File: config.mk
export PLATFORM = asap7
export DESIGN_NAME = ifu_prefetch_buf
export DESIGN_NICKNAME = d
export VERILOG_FILES = /design/src/rtl/ifu_prefetch_buf.sv
export SDC_FILE = /design/constraint.sdc
export NUM_CORES = 1
export LEC_CHECK = 0
export BUFFER_PORTS_ARGS = -buffer_cell BUFx4_ASAP7_75t_R
export CAP_MARGIN = 40
export CORE_UTILIZATION = 35
export CORNER = BC
export CTS_BUF_LIST = BUFx8_ASAP7_75t_R
export DETAILED_ROUTE_END_ITERATION = 16
export PLACE_DENSITY = 0.52
export SLEW_MARGIN = 5
export SYNTH_ARGS = -nofsm -noshare
export SYNTH_HDL_FRONTEND = slang
export SYNTH_SLANG_ARGS = --single-unit
File: constraint.sdc
# times in ps, capacitances in fF
create_clock -name clk -period 580 [get_ports clk]
set_input_delay 116 -clock clk [delete_from_list [all_inputs] [get_ports clk]]
set_output_delay 116 -clock clk [all_outputs]
set_load 5 [all_outputs]
File: src/rtl/ifu_prefetch_buf.sv
// ifu_prefetch_buf: sequential fetch unit with a DEPTH-entry prefetch FIFO.
// Ports: clk/rst_n, en, redirect_valid/redirect_pc, out_* (IDU handshake),
//   busy, pmem_rd_en/pmem_rd_addr/pmem_rd_data (the npc_pmem_read call).
// pmem_rd_en pulses for exactly one cycle per completed fetch; the read
//   is combinational and its data is sampled on the completion edge.
// Macro IFU_MISALIGN_CHECK_EN: misaligned req_pc pushes a fault entry
//   instead of reading pmem and halts issue until the next redirect.
module ifu_prefetch_buf #(
  parameter logic [31:0] RESET_PC = 32'h8000_0000,
  parameter int          DEPTH    = 4,
  parameter int          LATENCY  = 1,
  parameter int          CNT_W    = 8
) (
  input  logic        clk,
  input  logic        rst_n,
  input  logic        en,
  input  logic        redirect_valid,
  input  logic [31:0] redirect_pc,
  output logic        out_valid,
  input  logic        out_ready,
  output logic [31:0] out_pc,
  output logic [31:0] out_inst,
  output logic        out_fault,
  output logic        busy,
  output logic        pmem_rd_en,
  output logic [31:0] pmem_rd_addr,
  input  logic [63:0] pmem_rd_data
);

  localparam int PW = $clog2(DEPTH);
  localparam int CW = PW + 1;
  localparam logic [CNT_W-1:0] LAT_M1 = CNT_W'(LATENCY - 1);
  localparam logic [CW-1:0]    FULL   = CW'(DEPTH);

  typedef enum logic {
    S_IDLE,
    S_WAIT
  } state_t;

  state_t           r_state;
  logic [CNT_W-1:0] r_cnt;
  logic [31:0]      r_fetch_pc;
  logic [31:0]      r_req_pc;
  logic [PW-1:0]    r_rd_ptr;
  logic [PW-1:0]    r_wr_ptr;
  logic [CW-1:0]    r_count;
  logic             r_halt;

  logic [31:0]      r_pc_q    [DEPTH];
  logic [31:0]      r_inst_q  [DEPTH];
  logic             r_fault_q [DEPTH];

  logic             w_done;
  logic             w_misalign;
  logic             w_push;
  logic             w_pop;
  logic             w_issue;
  logic             w_room;
  logic [CW-1:0]    w_count_nxt;
  logic [31:0]      w_inst;
  logic             w_fault;
  logic [31:0]      w_pc_inc;

  assign w_done = (r_state == S_WAIT) && (r_cnt == '0);

`ifdef IFU_MISALIGN_CHECK_EN
  assign w_misalign = (r_req_pc[1:0] != 2'b00);
`else
  assign w_misalign = 1'b0;
`endif

  assign w_push = w_done;
  assign w_pop  = out_valid && out_ready;

  assign w_count_nxt = r_count
                     + CW'(w_push)
                     - CW'(w_pop);

  assign w_room  = w_count_nxt < FULL;
  assign w_issue = en && (r_count < FULL) && !r_halt;

  assign w_pc_inc = r_req_pc + 32'd4;

  // A redirect in the completion cycle aborts the read entirely.
  assign pmem_rd_en   = w_done && !redirect_valid && !w_misalign;
  assign pmem_rd_addr = r_req_pc;

  always_comb begin
    w_inst  = r_req_pc[2] ? pmem_rd_data[63:32]
                          : pmem_rd_data[31:0];
    w_fault = 1'b0;
    if (w_misalign) begin
      w_inst  = 32'h0;
      w_fault = 1'b1;
    end
  end

  assign out_valid = (r_count != '0);
  assign out_pc    = out_valid ? r_pc_q[r_rd_ptr]    : 32'h0;
  assign out_inst  = out_valid ? r_inst_q[r_rd_ptr]  : 32'h0;
  assign out_fault = out_valid ? r_fault_q[r_rd_ptr] : 1'b0;
  assign busy      = (r_state == S_WAIT);

  // FIFO storage carries no reset; the head is masked while empty.
  always_ff @(posedge clk) begin
    if (w_push && !redirect_valid) begin
      r_pc_q[r_wr_ptr]    <= r_req_pc;
      r_inst_q[r_wr_ptr]  <= w_inst;
      r_fault_q[r_wr_ptr] <= w_fault;
    end
  end

  always_ff @(posedge clk or negedge rst_n) begin
    if (!rst_n) begin
      r_state    <= S_IDLE;
      r_cnt      <= '0;
      r_fetch_pc <= RESET_PC;
      r_req_pc   <= 32'h0;
      r_rd_ptr   <= '0;
      r_wr_ptr   <= '0;
      r_count    <= '0;
      r_halt     <= 1'b0;
    end else if (redirect_valid) begin
      r_state    <= S_IDLE;
      r_cnt      <= '0;
      r_fetch_pc <= redirect_pc;
      r_rd_ptr   <= '0;
      r_wr_ptr   <= '0;
      r_count    <= '0;
      r_halt     <= 1'b0;
    end else begin
      if (w_push) r_wr_ptr <= r_wr_ptr + PW'(1);
      if (w_pop)  r_rd_ptr <= r_rd_ptr + PW'(1);
      r_count <= w_count_nxt;
      unique case (r_state)
        S_IDLE: begin
          if (w_issue) begin
            r_state  <= S_WAIT;
            r_req_pc <= r_fetch_pc;
            r_cnt    <= LAT_M1;
          end
        end
        S_WAIT: begin
          if (r_cnt != '0) begin
            r_cnt <= r_cnt - CNT_W'(1);
          end else begin
            r_fetch_pc <= w_pc_inc;
            if (w_misalign) begin
              r_halt  <= 1'b1;
              r_state <= S_IDLE;
            end else if (en && w_room) begin
              // back-to-back reissue keeps 1 inst/cycle at LATENCY=1
              r_req_pc <= w_pc_inc;
              r_cnt    <= LAT_M1;
            end else begin
              r_state <= S_IDLE;
            end
          end
        end
        default: r_state <= S_IDLE;
      endcase
    end
  end

endmodule

File: asap7_excerpts/config.mk
# From asap7/config.mk (excerpt)
# The design's config.mk overrides what is set with ?=.
export DONT_USE_CELLS          = *x1p*_ASAP7* *xp*_ASAP7*
export DONT_USE_CELLS          += SDF* ICG*
export IO_PLACER_H             ?= M4
export IO_PLACER_V             ?= M5
export MIN_ROUTING_LAYER       ?= M2
export MIN_CLK_ROUTING_LAYER   ?= M4
export MAX_ROUTING_LAYER       ?= M7
File: asap7_excerpts/tech.lef
# From asap7/lef/asap7_tech_1x_201209.lef (excerpt)
LAYER M1
  TYPE ROUTING ;
  DIRECTION VERTICAL ;
  PITCH 0.036 ;
  WIDTH 0.018 ;
END M1
LAYER M2
  TYPE ROUTING ;
  DIRECTION HORIZONTAL ;
  WIDTH 0.018 ;
  PITCH 0.045 0.036 ;
END M2
LAYER M3
  TYPE ROUTING ;
  DIRECTION VERTICAL ;
  PITCH 0.036 ;
  WIDTH 0.018 ;
END M3
LAYER M4
  TYPE ROUTING ;
  DIRECTION HORIZONTAL ;
  PITCH 0.048 ;
  WIDTH 0.024 ;
END M4
LAYER M5
  TYPE ROUTING ;
  DIRECTION VERTICAL ;
  PITCH 0.048 ;
  WIDTH 0.024 ;
END M5
LAYER M6
  TYPE ROUTING ;
  DIRECTION HORIZONTAL ;
  PITCH 0.064 ;
  WIDTH 0.032 ;
END M6
LAYER M7
  TYPE ROUTING ;
  DIRECTION VERTICAL ;
  PITCH 0.064 ;
  WIDTH 0.032 ;
  TYPE ROUTING ;
  DIRECTION VERTICAL ;
END M7
# From asap7/lef/asap7sc7p5t_28_R_1x_220121a.lef (excerpt)
SITE asap7sc7p5t
  CLASS CORE ;
  SIZE 0.054 BY 0.270 ;
END asap7sc7p5t
File: asap7_excerpts/setRC.tcl
# From asap7/setRC.tcl (excerpt)
# kohm/um and fF/um, for estimates until the routed wires are extracted.
set_layer_rc -layer M2 -resistance 4.62311E-02 -capacitance 1.84542E-01
set_layer_rc -layer M3 -resistance 3.63251E-02 -capacitance 1.53955E-01
set_layer_rc -layer M4 -resistance 2.03083E-02 -capacitance 1.89434E-01
set_layer_rc -layer M5 -resistance 1.93005E-02 -capacitance 1.71593E-01
set_layer_rc -layer M6 -resistance 1.18619E-02 -capacitance 1.76146E-01
set_layer_rc -layer M7 -resistance 1.25311E-02 -capacitance 1.47030E-01
set_wire_rc -signal -resistance 3.23151E-02 -capacitance 1.73323E-01
set_wire_rc -clock -resistance 5.13971E-02 -capacitance 1.44549E-01
File: asap7_excerpts/cells.lib
/* Parts of the Liberty data used for synthesis and timing (excerpt, values as in the source).
   Cells: for some kinds of gate, the type with the most total area after synthesis of run 1. It
   also covers part of the worst setup path after synthesis of run 1. Delay tables are given for
   some arcs of that path, cut to the rows and columns near its slews and loads. Where several
   tables fit an arc's edges, the slowest sets its delay; tables that set no delay on this path are
   left out. Units and nominal conditions, the same in each file, are given once. Other cells,
   attributes and tables are omitted. */
/* asap7/lib/NLDM/asap7sc7p5t_INVBUF_RVT_FF_nldm_220122.lib.gz */
library (asap7sc7p5t_INVBUF_RVT_FF_nldm_211120) {
  delay_model : table_lookup;
  capacitive_load_unit (1,ff);
  leakage_power_unit : "1pW";
  time_unit : "1ps";
  voltage_unit : "1V";
  nom_temperature : 0;
  nom_voltage : 0.77;
  operating_conditions (PVT_0P77V_0C) {
    process : 1;
    temperature : 0;
    voltage : 0.77;
  }
  lu_table_template (delay_template_7x7_x1) {
    variable_1 : input_net_transition;
    variable_2 : total_output_net_capacitance;
  }
  cell (BUFx2_ASAP7_75t_R) {
    area : 0.0729;
    leakage_power () {
      value : 86.9786;
    }
    pin (Y) {
      direction : output;
      function : "A";
      max_capacitance : 92.16;
      timing () {
        related_pin : "A";
        timing_sense : positive_unate;
        timing_type : combinational;
        cell_fall (delay_template_7x7_x1) {
          index_1 ("5, 10, 20, 40");
          index_2 ("5.76, 11.52");
          values ( \
            "19.421, 26.363", \
            "21.0313, 27.9712", \
            "24.1683, 31.066", \
            "29.1814, 36.1697" \
          );
        }
      }
    }
    pin (A) {
      direction : input;
      capacitance : 0.577042;
    }
  }
}
/* asap7/lib/NLDM/asap7sc7p5t_OA_RVT_FF_nldm_211120.lib.gz */
library (asap7sc7p5t_OA_RVT_FF_nldm_211120) {
  cell (OA21x2_ASAP7_75t_R) {
    area : 0.10206;
    leakage_power () {
      value : 118.393;
    }
    pin (Y) {
      direction : output;
      function : "(A1 * B) + (A2 * B)";
      max_capacitance : 92.16;
    }
    pin (A1) {
      direction : input;
      capacitance : 0.618357;
    }
    pin (A2) {
      direction : input;
      capacitance : 0.64849;
    }
    pin (B) {
      direction : input;
      capacitance : 0.636321;
    }
  }
}
/* asap7/lib/NLDM/asap7sc7p5t_SIMPLE_RVT_FF_nldm_211120.lib.gz */
library (asap7sc7p5t_SIMPLE_RVT_FF_nldm_250407) {
  lu_table_template (delay_template_7x7) {
    variable_1 : input_net_transition;
    variable_2 : total_output_net_capacitance;
  }
  cell (FAx1_ASAP7_75t_R) {
    area : 0.20412;
    pin (CON) {
      direction : output;
      function : "(!A * !B) + (!A * !CI) + (!B * !CI)";
      max_capacitance : 46.08;
      timing () {
        related_pin : "B";
        timing_sense : negative_unate;
        timing_type : combinational;
        when : "(!A * CI)";
        cell_rise (delay_template_7x7) {
          index_1 ("10, 20, 40, 80");
          index_2 ("0.72, 1.44");
          values ( \
            "16.3148, 20.2073", \
            "19.2649, 23.1567", \
            "24.4961, 29.095", \
            "31.6941, 37.6216" \
          );
        }
      }
    }
    pin (SN) {
      direction : output;
      function : "(A * B * !CI) + (A * !B * CI) + (!A * B * CI) + (!A * !B * !CI)";
      max_capacitance : 46.08;
    }
    pin (A) {
      direction : input;
      capacitance : 2.04328;
    }
    pin (B) {
      direction : input;
      capacitance : 2.24198;
    }
    pin (CI) {
      direction : input;
      capacitance : 1.65129;
    }
  }
  cell (NAND2x1_ASAP7_75t_R) {
    area : 0.08748;
    cell_leakage_power : 73.0228;
    leakage_power () {
      value : 73.0228;
    }
    pin (Y) {
      direction : output;
      function : "(!A) + (!B)";
      max_capacitance : 46.08;
    }
    pin (A) {
      direction : input;
      capacitance : 1.07898;
    }
    pin (B) {
      direction : input;
      capacitance : 1.08055;
    }
  }
  cell (OR4x1_ASAP7_75t_R) {
    area : 0.10206;
    pin (Y) {
      direction : output;
      function : "(A) + (B) + (C) + (D)";
      max_capacitance : 46.08;
      timing () {
        related_pin : "D";
        timing_sense : positive_unate;
        timing_type : combinational;
        cell_fall (delay_template_7x7) {
          index_1 ("20, 40");
          index_2 ("0.72, 1.44");
          values ( \
            "27.7786, 30.6621", \
            "30.1552, 33.0999" \
          );
        }
      }
    }
    pin (A) {
      direction : input;
      capacitance : 0.65693;
    }
    pin (B) {
      direction : input;
      capacitance : 0.613645;
    }
    pin (C) {
      direction : input;
      capacitance : 0.612334;
    }
    pin (D) {
      direction : input;
      capacitance : 0.630443;
    }
  }
  cell (XNOR2x2_ASAP7_75t_R) {
    area : 0.16038;
    pin (Y) {
      direction : output;
      function : "(A * B) + (!A * !B)";
      max_capacitance : 92.16;
      timing () {
        related_pin : "B";
        timing_sense : negative_unate;
        timing_type : combinational;
        when : "!A";
        cell_fall (delay_template_7x7) {
          index_1 ("20, 40, 80");
          index_2 ("2.88, 5.76");
          values ( \
            "30.2613, 34.5213", \
            "32.8804, 37.1038", \
            "36.5606, 40.8017" \
          );
        }
      }
    }
    pin (A) {
      direction : input;
      capacitance : 1.08224;
    }
    pin (B) {
      direction : input;
      capacitance : 1.01434;
    }
  }
}
/* asap7/lib/NLDM/asap7sc7p5t_SEQ_RVT_FF_nldm_220123.lib */
library (asap7sc7p5t_SEQ_RVT_FF_nldm_220123) {
  cell (DFFHQNx1_ASAP7_75t_R) {
    area : 0.2916;
    leakage_power () {
      value : 150.698;
    }
    pin (QN) {
      direction : output;
      function : "IQN";
      max_capacitance : 46.08;
    }
    pin (CLK) {
      direction : input;
      capacitance : 0.52201;
    }
    pin (D) {
      direction : input;
      capacitance : 0.62135;
    }
    ff (IQN,IQNN) {
      clocked_on : "CLK";
      next_state : "!D";
    }
  }
}
; Use of the excerpt's cells after synthesis of run 1
[synth_cells_by_type]
columns = cell_type, count, total_area_um2
row1 = DFFHQNx1, 256, 74.650
row2 = OA21x2, 360, 36.742
row3 = NAND2x1, 348, 30.443
row4 = BUFx2, 148, 10.789
row5 = XNOR2x2, 20, 3.208
row6 = OR4x1, 12, 1.225
row7 = FAx1, 1, 0.204
row8 = other types (32), 798, 93.502
row9 = total, 1943, 250.761

; Cell delays on the worst setup path before layout of run 1
; OpenSTA, ideal clock, no wires.
[synth_launch]
kind = register -> register
launch_clock_arrival_ps = 0.0
[synth_arcs]
columns = cell_type, arc, edge_in_out, in_slew_ps, load_fF, arc_delay_ps, out_arrival_ps
row1 = DFFASRHQNx1, CLK -> QN, rise -> fall, 0.0, 3.11, 46.0, 46.0
row2 = BUFx2, A -> Y, fall -> fall, 27.9, 6.65, 27.2, 73.2
row3 = INVx1, A -> Y, fall -> rise, 19.8, 5.77, 23.7, 96.9
row4 = AND3x1, A -> Y, rise -> rise, 37.1, 3.38, 31.4, 128.2
row5 = BUFx2, A -> Y, rise -> rise, 24.8, 7.61, 26.9, 155.1
row6 = BUFx2, A -> Y, rise -> rise, 25.7, 9.84, 30.1, 185.2
row7 = NOR2x1, A -> Y, rise -> fall, 32.1, 2.24, 17.9, 203.1
row8 = FAx1, B -> CON, fall -> rise, 20.6, 1.01, 21.0, 224.1
row9 = XNOR2x2, B -> Y, rise -> fall, 29.0, 4.02, 33.1, 257.2
row10 = OR3x1, C -> Y, fall -> fall, 15.1, 1.57, 24.5, 281.7
row11 = AO21x1, A2 -> Y, fall -> fall, 13.1, 0.58, 15.3, 297.0
row12 = BUFx2, A -> Y, fall -> fall, 6.6, 8.06, 22.7, 319.7
row13 = AO21x1, B -> Y, fall -> fall, 22.8, 3.05, 25.1, 344.8
row14 = BUFx2, A -> Y, fall -> fall, 18.5, 7.04, 25.2, 370.0
row15 = OR4x1, D -> Y, fall -> fall, 20.5, 1.34, 30.3, 400.3
row16 = NAND3x1, B -> Y, fall -> rise, 13.7, 0.62, 11.7, 412.0
[synth_path_end]
arrival_ps = 412.0
required_ps = 564.7
path_slack_ps = 152.6

==> results of run 1 <==
-- area by class of cell --
cell class | instances | area [um2]
repair buffers | 231 | 24.6
fillers | 3524 | 424
clock buffers | 48 | 8.40
inverters | 189 | 8.30
flip-flops and latches | 336 | 105
well taps | 246 | 7.17
clock inverters | 26 | 1.28
multi-input cells | 1248 | 125
tie cells | 81 | 3.54
-- routing by layer --
metal  vias to the layer above  track usage, %
M7                           -               0
M6                           0               0
M5                           0            1.85
M4                         180            2.19
M3                         789            17.3
M2                        9901            20.7
M1                        6736               -
-- Yosys cell counts, types with 5 or more instances --
master                   instances  share of area (%)
OA21x2_ASAP7_75t_R             360                 15
NAND2x1_ASAP7_75t_R            348                 12
DFFHQNx1_ASAP7_75t_R           256                 30
INVx1_ASAP7_75t_R              188                3.3
BUFx2_ASAP7_75t_R              148                4.3
OA211x2_ASAP7_75t_R            144                6.7
OR2x2_ASAP7_75t_R               85                3.0
DFFASRHQNx1_ASAP7_75t_R         80                 12
AO21x1_ASAP7_75t_R              63                2.2
OR3x1_ASAP7_75t_R               45                1.6
AND2x2_ASAP7_75t_R              43                1.5
OAI21x1_ASAP7_75t_R             27                1.3
AND3x1_ASAP7_75t_R              22               0.77
XNOR2x2_ASAP7_75t_R             20                1.3
BUFx3_ASAP7_75t_R               14               0.49
AOI21x1_ASAP7_75t_R             12               0.56
OR4x1_ASAP7_75t_R               12               0.49
NOR2x1_ASAP7_75t_R              11               0.38
OA22x2_ASAP7_75t_R              11               0.64
AO22x1_ASAP7_75t_R               9               0.47
OAI22x1_ASAP7_75t_R              6               0.35
OR5x1_ASAP7_75t_R                6               0.28
BUFx6f_ASAP7_75t_R               5               0.29
-- worst reg2reg max path: stages (launching register included) --
cell and delay (ps):
DFFASRHQNx1_ASAP7_75t_R 58, AND4x1_ASAP7_75t_R 42, AND3x1_ASAP7_75t_R 31, XOR2x2_ASAP7_75t_R 23, OR2x2_ASAP7_75t_R 17, FAx1_ASAP7_75t_R 18, XNOR2x2_ASAP7_75t_R 34, OR3x1_ASAP7_75t_R 26
AO21x1_ASAP7_75t_R 39, AO21x1_ASAP7_75t_R 53, BUFx10_ASAP7_75t_R 36, OR4x1_ASAP7_75t_R 33, NAND3x1_ASAP7_75t_R 12
-- through the flow --
stage	instance area [um2]	power, mW	hold WS, ps
6_report	283	4.85	38.0
5_1_grt	283	5.03	39.0
4_1_cts	283	4.88	38.6
3_5_place_dp	273	4.18	38.4
3_3_place_gp	272	4.17	37.3
2_1_floorplan	254	3.67	35.6
-- logic make-up after synthesis --
kind of cell / Yosys count / share of synthesized area (%)
other cells: 2 / 0.0349
xor+xnor: 23 / 1.47
flops: 336 / 41.9
compound gates: 641 / 27.4
simple gates: 583 / 20.7
fa+ha+maj: 1 / 0.0814
buf+inv: 357 / 8.43
-- sequential cells by signal, summed over array words and instances (netlist names) --
name	cells
r_inst_q	128
r_pc_q	128
pmem_rd_addr	32
r_fetch_pc	32
r_cnt	8
r_count	3
r_rd_ptr	2
r_wr_ptr	2
busy	1
-- power by group through the flow --
stage          registers (mW)  logic (mW)  clock network [mW]
2_1_floorplan            1.64        2.03                   0
3_3_place_gp             1.73        2.44                   0
3_5_place_dp             1.73        2.45                   0
4_1_cts                  1.70        2.46               0.723
5_1_grt                  1.72        2.55               0.752
6_report                 1.70        2.44               0.712
-- final timing paths --
check,cells past startpoint,endpoint
min in group asynchronous,1,r_fetch_pc[26]
worst min-delay path,1,r_cnt[7]
max in group asynchronous,1,r_fetch_pc[31]
worst max register to register,12,pmem_rd_addr[10]
worst max-delay path,5,out_inst[12]
worst min register to register,1,r_cnt[7]
==> results summary, run 1 <==
The insertion delay of the later-clocked pin in the worst-skew pair is 65 ps. The final layout contains routed wiring with a total length of 6070 um. For this block, the via count after detailed routing is 17,600. The core utilization of the finished layout came out at around 40%. The via count of the first global-routing pass came out at ~16,000. Global routing used 8.64% of the available tracks across all layers. The worst min-delay path class is reg -> reg. The clock root buffer master is BUFx8_ASAP7_75t_R. The routed length per placed instance is 2.52 um. The area of the die came out at 827 um2. The number of gates resized after CTS came out at 0.

The final worst-path cycle share is 77.2%. Traced cell by cell, the critical path runs through BUFx6f, NAND2x1, OA211x2, OA21x2, BUFx4. The post-route setup TNS is 0 ps. The sequential power share came out at 35.1%. The clock net sink count is around 340. Of the total power, the share spent switching nets is 36.7%. The worst setup path startpoint is r_rd_ptr[1]. Buffers placed on the I/O ports in this run total between 150 and 200.

For this run, the number of Yosys warnings is 1. The library cell used most frequently in the layout, excluding fill and tap cells, is OA21x2_ASAP7_75t_R. The critical path is of the reg -> out type. The clock share of power is 14.7%.

The cell leakage power is 180 nW. The number of failing hold endpoints at the final stage is 0. Global routing finished with a remaining overflow of 0. STA classifies the critical path endpoint as a primary output. The mean area per synthesized cell is 0.129 um2. The routability congestion estimate is 0.543. The first global-routing pass estimated 9060 um of wire.

For this design, the CTS-stage hold fixing added 0 buffers. The H-tree was split into 2 levels. Setup violations remaining at the end of the flow were counted as 0. The top routing layer in use is M5. The internal power is about 3.1 mW. The worst pin sits at a relative slew slack of 34.7%. The required time reported for the critical path endpoint came out at 464 ps.

For this run, the leading register cell type out of synthesis is DFFHQNx1_ASAP7_75t_R. Setup repair after global routing left no endpoint under its margin. The number of slew-limit violations in the final report came to 0. Once detailed placement completed, the half-perimeter wirelength came to between 3000 and 4000 um. On the critical path, the stage with the largest delay is an instance of DFFASRHQNx1_ASAP7_75t_R. The first TritonRoute pass finished after 6 iterations. TritonCTS built the clock tree. The M2 routed wirelength after detailed routing is 2570 um.

The delay contributed by the slowest stage of the critical path came out at 99 ps. At the end of the flow, the number of nets in the layout was 2,231. The row count came out at just under 100. The highest clock rate came out at ~2200 MHz. The register-to-register setup slack came out at 141 ps. 0 antenna diodes ended up in the layout. In this run the post-CTS setup repair buffer count came out at 0. The fraction of final layout cells sized beyond drive strength 1 came out at 44.4%.

The wire length on M3 is 2900 um. The startpoint identified for the worst register-to-register timing path is r_cnt[0]. For the pin with the worst max-slew slack, the measured transition is 209 ps.

The total instance count after detailed placement came out at around 2,300. Max-cap violations in this run came to 0. The cell area after synthesis is 251 um2.

STA classifies the critical path startpoint as a flop. The pin count of the biggest net entering global routing came out at 97. The worst path buffer plus inverter count is 2.

The clock-pin slew on the worst setup and hold paths came out at 12 ps. The part of the power in combinational logic is 50.2%. In this run the power density over the cells is 17,100 mW/mm2. The time the worst path needs with I/O delays and setup is roughly 450 ps. The maximum VDD drop is 0.00512 V.

Summing the sequential cell areas from Yosys gives between 40% and 50% of the chip area. The routed design uses 414 um of M4 wire. For this run, design rule violations remaining after detail routing come to 0.

The largest clock skew in the final design is 4.81 ps. For this block, the initial DRC count from the detailed router was 233. The endpoint arrival time on the critical path came out at 332 ps.

The die width came out at 28.8 um. The run finished with clean final reports. The post-synthesis cell type count is 39. The number of buffers created by CTS came out at 42. The growth of design area from synthesis to finish is 12.9%. The async set-or-reset flop fraction in the synthesized netlist is 23.8%. The number of flip-flops and latches in the synthesized netlist came out at 336. The post-place setup slack is 116 ps.

The reported net switching power is 1.78 mW. The height of the die came out at 28.8 um. After technology mapping, the gate count stands at 1,943. The area of the core came out at between 700 and 800 um2. The final worst-path setup slack came out at 132 ps. The library cells used most frequently in the layout, excluding fill and tap cells, are OA21x2_ASAP7_75t_R, NAND2x1_ASAP7_75t_R, DFFHQNx1_ASAP7_75t_R. The worst hold path begins at r_cnt[7]. For this configuration, the core starts out at a cell density of about 35%. The number of vias per cell after detailed routing came out at 7.32.

The final antenna-violating net count came out at 0. The kind of cell adding the most delay to the critical path is flip-flops. 201 I/O pins were placed. The number of standard cells in the layout, taps in and fillers out came out at 2,405. The worst-path maximum fanout came out at 60.

The clock passes through at most 3 buffers.
Power figures use the tool's default switching activity.
==> run 2, diff against run 1 <==
--- a/config.mk
+++ b/config.mk
@@ -5,6 +5,7 @@
 export SDC_FILE = /design/constraint.sdc
 export NUM_CORES = 1
 export LEC_CHECK = 0
+export ABC_AREA = 1
 export BUFFER_PORTS_ARGS = -buffer_cell BUFx4_ASAP7_75t_R
 export CAP_MARGIN = 40
 export CORE_UTILIZATION = 35
==> constraint.sdc (replaced) <==
# times in ps, capacitances in fF
create_clock -name clk -period 430 [get_ports clk]
set_input_delay 86 -clock clk [delete_from_list [all_inputs] [get_ports clk]]
set_output_delay 86 -clock clk [all_outputs]
set_load 5 [all_outputs]
==> results summary, run 2 <==
The run finished with clean final reports. The total inserted antenna cells came out at 0 (unchanged). The insertion delay of the later-clocked pin in the worst-skew pair is 66 ps (about the same). The number of gates resized after CTS came out at 0 (unchanged). The power density of the placed cells is 24,300 mW/mm2 (+42%).

The part of the Yosys area used for sequential elements is 43.4% (+1.5 points). The final antenna-violating net count is 0 (unchanged). The number of failing hold endpoints at the final stage is 0 (unchanged). The required time reported for the critical path endpoint came out at 344 ps (-120 ps). After synthesis, the cell types taking the most area are DFFHQNx1_ASAP7_75t_R, AO21x1_ASAP7_75t_R, DFFASRHQNx1_ASAP7_75t_R. The most critical setup path has its startpoint at r_rd_ptr[0]. The setup path with the least slack is of type reg -> out. The switching part of the total was 38.8% (+2.2 points). In this run the critical register-to-register path is launched from r_cnt[0]. The detailed-route wire length is 5690 um (-6.1%). The worst setup path is captured at a primary output. The library cell used most frequently in the layout, excluding fill and tap cells, is AO21x1_ASAP7_75t_R. The wire length of the first global-routing pass came out at 8490 um (-6.4%). The number of buffer cells added on primary ports is 199 (unchanged).

The number of max-cap violations is 0 (unchanged). The global-route total usage across every layer is 8.33% (-0.30 points). In the layout the commonest cells are AO21x1_ASAP7_75t_R, NOR2x1_ASAP7_75t_R, DFFHQNx1_ASAP7_75t_R. The initial standard-cell utilization of the core is 35.2% (-0.23 points). The final count of negative-setup-slack endpoints came out at 0 (unchanged). The cell sitting at the root of the clock tree is a BUFx8_ASAP7_75t_R. The clock share of power came out at 15.1% (+0.4 points). The number of H-tree levels is 2 (unchanged). The endpoint arrival time on the critical path was 309 ps (-23 ps). The pin count of the biggest net entering global routing is 111 (+14%). In the synthesized netlist the dominant register cell turns out to be DFFHQNx1_ASAP7_75t_R. The number of vias per cell after detailed routing came to 7.18 (-1.9%). The row count is 97 (-1.0%). Setup repair after global routing left no endpoint under its margin. The area of the die is 801 um2 (-3.2%). The clock tree from TritonCTS is done.

The post-CTS setup buffer count is 0 (unchanged). The routed length per placed instance came out at 2.44 um (-3.1%). The number of standard cells after synthesis came out at 1,834 (-5.6%).

In the final layout, the registers with the most flip-flops are r_inst_q x128, r_pc_q x128. The worst min-delay path class is reg -> reg. The height of the die is 28.3 um (-1.6%). The fill cell instance count of the final layout came out at 3,466 (-1.6%).

The reported net switching power is 2.60 mW (+46%). The maximum VDD drop was 0.00823 V (+61%). In the post-synthesis netlist, the cell with the most instances is AO21x1_ASAP7_75t_R. The transition at the pin with the smallest max-transition slack is 201 ps (-8.02 ps). Derived from the worst setup path, the maximum achievable clock frequency is 2530 MHz. The mean area per synthesized cell was 0.132 um2 (+2.3%). The number of buffers created by CTS is 42 (unchanged). The via count of the first global-routing pass was 15,400 (-2.6%).

The number of flip-flops and latches in the synthesized netlist came out at 336 (unchanged). The number of cell instances on the worst register-to-register path came out at 14 (+2). The quantity of hold-fixing buffers added after cts came out at 0 (unchanged).

The largest clock skew in the final design was 5.50 ps (+0.696 ps). The internal power is 4.09 mW (+33%). The final global-route overflow total is 0 (unchanged). The wire length on M3 came to 2670 um (-8.0%).

The clock-pin slew on the worst setup and hold paths is 11 ps (about the same). The sequential power share came out at 35.2% (about the same). The hold path startpoint is r_cnt[7]. The clock net sink count came out at 336 (unchanged). By count the netlist is led by AO21x1_ASAP7_75t_R, NOR2x1_ASAP7_75t_R, DFFHQNx1_ASAP7_75t_R. STA classifies the critical path startpoint as a flop. The growth of design area from synthesis to finish is 13.5%. The area of the core was 687 um2 (-2.8%). The total instance count after detailed placement is 2,255 (-3.2%). The async set-or-reset flop fraction in the synthesized netlist is 23.8% (unchanged). The time the worst path needs with I/O delays and setup came out at 395 ps. The M4 wire length came out at 416 um (+0.48%). The critical path ends at out_pc[10]. The post-route setup TNS came out at 0 ps (unchanged).

The worst-path maximum fanout is 50 (-17%). The residual DRC count came out at 0 (unchanged). The number of iterations in the first detailed-routing pass is 3 (-3). The number of buffers between clock root and the deepest sink came out at 3 (unchanged). The post-synthesis cell type count is 40 (+2.6%). The cell area after synthesis is 242 um2 (-3.4%). The fraction of final layout cells sized beyond drive strength 1 is 22.2% (-22 points).

The reg-to-reg endpoint is pmem_rd_addr[30]. The max-slew headroom at the worst pin was 37.2% (+2.5 points). The number of slew-limit violations in the final report is 0 (unchanged). The final net count came to 2,158 (-3.3%). The cell leakage power is 155 nW (-14%). The HPWL after detailed placement came out at 3630 um (-4.7%). The routability congestion estimate came out at 0.523 (-3.8%).

The via count of the routed design came out at 16,700 (-5.0%). The final critical path takes up 91.8% of the cycle. The top-level I/O count is 201 (unchanged). The number of standard cells in the layout, taps in and fillers out came out at 2,330 (-3.1%).

The dominant cell type by area after synthesis is DFFHQNx1_ASAP7_75t_R. The die width came out at 28.3 um (-1.6%). The register-to-register setup slack is 75 ps (-66 ps). The yosys synthesis warning count is 1 (unchanged). The DRC violation total after the first TritonRoute iteration came to 311 (+33%). The part of the power in combinational logic is 49.7% (-0.5 points). The area fraction of the dominant cell type after synthesis came out at 30.8% (+1.1 points). The M2 routed wirelength after detailed routing is 2440 um (-4.9%).
-- run 2: changes by cell type in the layout (fill, tap and decap cells not counted), moves of 78 or more --
cell	before	now
NAND2x1_ASAP7_75t_R	348	44
OA21x2_ASAP7_75t_R	360	6
OR2x2_ASAP7_75t_R	85	4
NOR2x1_ASAP7_75t_R	11	302
AOI21x1_ASAP7_75t_R	12	109
OA211x2_ASAP7_75t_R	144	0
AO21x1_ASAP7_75t_R	63	521
INVx1_ASAP7_75t_R	208	130
-- run 2: kinds of logic (layout without fill, tap and decap cells) --
logic type	count (synthesis)	in the layout	share of synthesized area, %
buf+inv	258	432	7.52
other cells	2	81	0.0361
fa+ha+maj	1	1	0.0843
simple gates	451	451	17.1
compound gates	771	771	30.9
xor+xnor	15	15	0.994
flops	336	336	43.4
-- run 2: worst min-delay path by stage --
stage          cells past startpoint              to
3_5_place_dp                       1        r_cnt[7]
6_report                           1        r_cnt[7]
3_3_place_gp                       1        r_cnt[7]
5_1_grt                            3  r_fetch_pc[29]
4_1_cts                            3  r_fetch_pc[30]
2_1_floorplan                      1        r_cnt[7]
-- run 2: final cells by class --
type                    instances  area, um2  area share (%)
multi-input cells            1238        119            43.3
tie cells                      81       3.54            1.29
repair buffers                235       24.4            8.87
clock inverters                22       1.11           0.403
flip-flops and latches        336        105            38.2
clock buffers                  53       9.27            3.37
well taps                     243       7.09            2.58
inverters                     122       5.48            1.99
-- run 2: metrics by stage --
stage	area [um2]	utilization [%]	hold WS, ps	power [mW]	setup WS [ps]
3_5_place_dp	264	38.5	37.7	5.72	67.8
3_3_place_gp	264	38.4	37.2	5.70	69.2
4_1_cts	275	40.0	32.2	6.72	34.0
2_1_floorplan	246	-	35.6	5.01	102
6_report	275	40.0	37.6	6.69	35.3
5_1_grt	275	40.0	32.8	6.93	19.2
-- run 2: power groups by stage --
stage,Combinational (mW),Sequential [mW],Clock [mW]
after floorplan,2.66,2.35,0
after global placement,3.32,2.38,0
after detailed placement,3.33,2.39,0
after CTS,3.34,2.35,1.03
after global routing,3.48,2.38,1.07
final,3.32,2.35,1.01
-- run 2: routing by layer --
layer / share of wire [%] / up-vias / GRT usage, %
M1: - / 6489 / -
M6: 0 / 0 / 0
M5: 3.0 / 0 / 1.68
M3: 47 / 761 / 16.3
M7: 0 / - / 0
M2: 43 / 9289 / 20.5
M4: 7.3 / 191 / 2.15
-- run 2: critical path: stages (launching register included) --
cell,delay [ps]
DFFASRHQNx1_ASAP7_75t_R,50
INVx3_ASAP7_75t_R,35
BUFx6f_ASAP7_75t_R,43
AO21x1_ASAP7_75t_R,22
AO21x1_ASAP7_75t_R,17
AOI21x1_ASAP7_75t_R,13
BUFx4_ASAP7_75t_R,31
==> run 3, diff against run 2 <==
--- a/config.mk
+++ b/config.mk
@@ -13,6 +13,7 @@
 export CTS_BUF_LIST = BUFx8_ASAP7_75t_R
 export DETAILED_ROUTE_END_ITERATION = 16
 export PLACE_DENSITY = 0.52
+export RECOVER_POWER = 100
 export SLEW_MARGIN = 5
 export SYNTH_ARGS = -nofsm -noshare
 export SYNTH_HDL_FRONTEND = slang
==> results summary, run 3 (synthesis gave the netlist of run 2 again) <==
The delay contributed by the slowest stage of the critical path is 47 ps (-2 ps). The final worst-path cycle share was 95.9% (+4.1 points). STA classifies the critical path endpoint as a primary output.

The number of vias per cell after detailed routing is 7.18 (about the same). The switching part of the total came out at 38.8% (-0.063 points). The residual DRC count is 0 (unchanged).

The number of H-tree levels came to 2 (unchanged). The final global-route overflow total is 0 (unchanged). The reported net switching power is 2.58 mW (-0.53%). The core utilization of the finished layout was 39.8% (-0.20 points). The time the worst path needs with I/O delays and setup is 413 ps (+17.8 ps). The sequential power share is 35.2% (about the same). The post-CTS setup buffer count came out at 0 (unchanged).

Setup repair after global routing left no endpoint under its margin. The wire length of the first global-routing pass came to 8490 um (unchanged). The number of iterations in the first detailed-routing pass came to 3 (unchanged).

The number of slew-limit violations in the final report is 0 (unchanged). The run finished with clean final reports. The top-level I/O count is 201 (unchanged). The largest registers in the layout are r_inst_q x128, r_pc_q x128. The highest clock rate is 2420 MHz (-4.3%). The area of the core is 687 um2 (unchanged). The clock share of power was 15.2% (about the same). The number of buffers between clock root and the deepest sink came out at 3 (unchanged). The power density of the placed cells came to 24,400 mW/mm2 (+0.12%).

The critical path goes through BUFx2, BUFx16f, AO21x1, AO21x1, AOI21x1, BUFx4. The routed length per placed instance is 2.44 um (about the same). The cell leakage power was 153 nW (-1.4%).

The wire length on M3 is 2680 um (+0.30%). The M4 wire length came to 405 um (-2.6%). The M2 routed wirelength after detailed routing came out at 2440 um (+0.16%). The die width came out at 28.3 um (unchanged). The max-slew headroom at the worst pin came out at 10.3% (-27 points). The quantity of hold-fixing buffers added after cts was 0 (unchanged).

The DRC violation total after the first TritonRoute iteration is 320 (+2.9%). The via count of the first global-routing pass came to 15,400 (unchanged). The transition at the pin with the smallest max-transition slack is 287 ps (+86.1 ps). The post-route setup TNS came to 0 ps (unchanged). The largest clock skew in the final design is 5.63 ps (+0.129 ps).

The fraction of final layout cells sized beyond drive strength 1 came out at 21.8% (-0.43 points). The worst path buffer plus inverter count came out at 3 (unchanged). The growth of design area from synthesis to finish is 13.0%. Among cell families on the critical path, the largest total delay comes from buffers and inverters.

The number of gates resized after CTS was 0 (unchanged). The number of max-cap violations is 0 (unchanged). The final antenna-violating net count is 0 (unchanged). The insertion delay of the later-clocked pin in the worst-skew pair came to 66 ps (about the same). The global-route total usage across every layer was 8.33% (unchanged).

The number of buffer cells added on primary ports came out at 199 (unchanged). The total inserted antenna cells came to 0 (unchanged). The final net count was 2,158 (unchanged). The worst-path maximum fanout came to 110 (+120%). The part of the power in combinational logic is 49.6% (about the same). The critical path's slowest cell is DFFASRHQNx1_ASAP7_75t_R. TritonCTS built the clock tree. The routability congestion estimate came out at 0.523 (unchanged). The row count came to 97 (unchanged). The required time reported for the critical path endpoint came out at 344 ps (about the same). By instance count, the cell type seen most on the critical path is AO21x1_ASAP7_75t_R. The number of failing hold endpoints at the final stage was 0 (unchanged).

The clock root buffer master is BUFx8_ASAP7_75t_R. The clock-pin slew on the worst setup and hold paths is 11 ps (about the same). The maximum VDD drop is 0.00820 V (-0.43%).

STA classifies the critical path startpoint as a flop. The number of buffers created by CTS came to 42 (unchanged). The endpoint arrival time on the critical path came out at 327 ps (+18 ps). The worst setup path is of the reg -> out kind.

The library cell used most frequently in the layout, excluding fill and tap cells, is AO21x1_ASAP7_75t_R. The pin count of the biggest net entering global routing was 111 (unchanged). The initial standard-cell utilization of the core is 35.2% (unchanged). The height of the die came out at 28.3 um (unchanged). The clock net sink count was 336 (unchanged).

The tightest min-delay check is of the reg -> reg type. The HPWL after detailed placement came to 3630 um (unchanged). The top cell types in the final layout, fill and taps aside, are AO21x1_ASAP7_75t_R, NOR2x1_ASAP7_75t_R, DFFHQNx1_ASAP7_75t_R.

The internal power is 4.08 mW (-0.27%). The via count of the routed design came to 16,700 (+0.012%). The area of the die was 801 um2 (unchanged). The detailed-route wire length was 5690 um (about the same).

The final count of negative-setup-slack endpoints came out at 0 (unchanged).
run 3: final timing paths:
path	start	endpoint	slack, ps	cells after the start
min reg2reg	r_cnt[7]	r_cnt[7]	38	1
min in group asynchronous	rst_n	pmem_rd_addr[30]	80	1
max	r_rd_ptr[0]	out_pc[27]	17	6
max reg2reg	r_cnt[0]	r_pc_q[2][28]	32	9
max in group asynchronous	rst_n	r_fetch_pc[31]	272	1
min	r_cnt[7]	r_cnt[7]	38	1
run 3: metal layers:
layer	up-vias	track usage [%]	share of wire (%)
M7	-	0	0
M6	0	0	0
M5	0	1.68	3.0
M4	191	2.15	7.1
M3	724	16.3	47
M2	9328	20.5	43
M1	6489	-	-
run 3: stage by stage:
step	instances	hold WS, ps	setup WS (ps)	total power, mW	cell area, um2
floorplan	1913	35.6	102	5.01	246
global placement	2254	37.2	69.2	5.70	264
detailed placement	2255	37.7	67.8	5.72	264
CTS	2330	32.2	34.0	6.72	275
global route	2330	32.8	12.6	6.91	274
finish	2330	37.7	17.4	6.66	274
run 3: area by class of cell:
cell class	count	area, um2
Tap cell	243	7.09
Clock inverter	22	1.11
Sequential cell	336	105
Clock buffer	53	9.27
Timing Repair Buffer	235	23.5
Tie cell	81	3.54
Inverter	122	5.42
Fill cell	3487	414
Multi-Input combinational cell	1238	119
run 3: power by group through the flow:
stage	registers, mW	logic [mW]	clock network (mW)
after floorplan	2.35	2.66	0
after detailed placement	2.39	3.33	0
after global routing	2.38	3.46	1.07
after CTS	2.35	3.34	1.03
after global placement	2.38	3.32	0
final	2.35	3.30	1.01
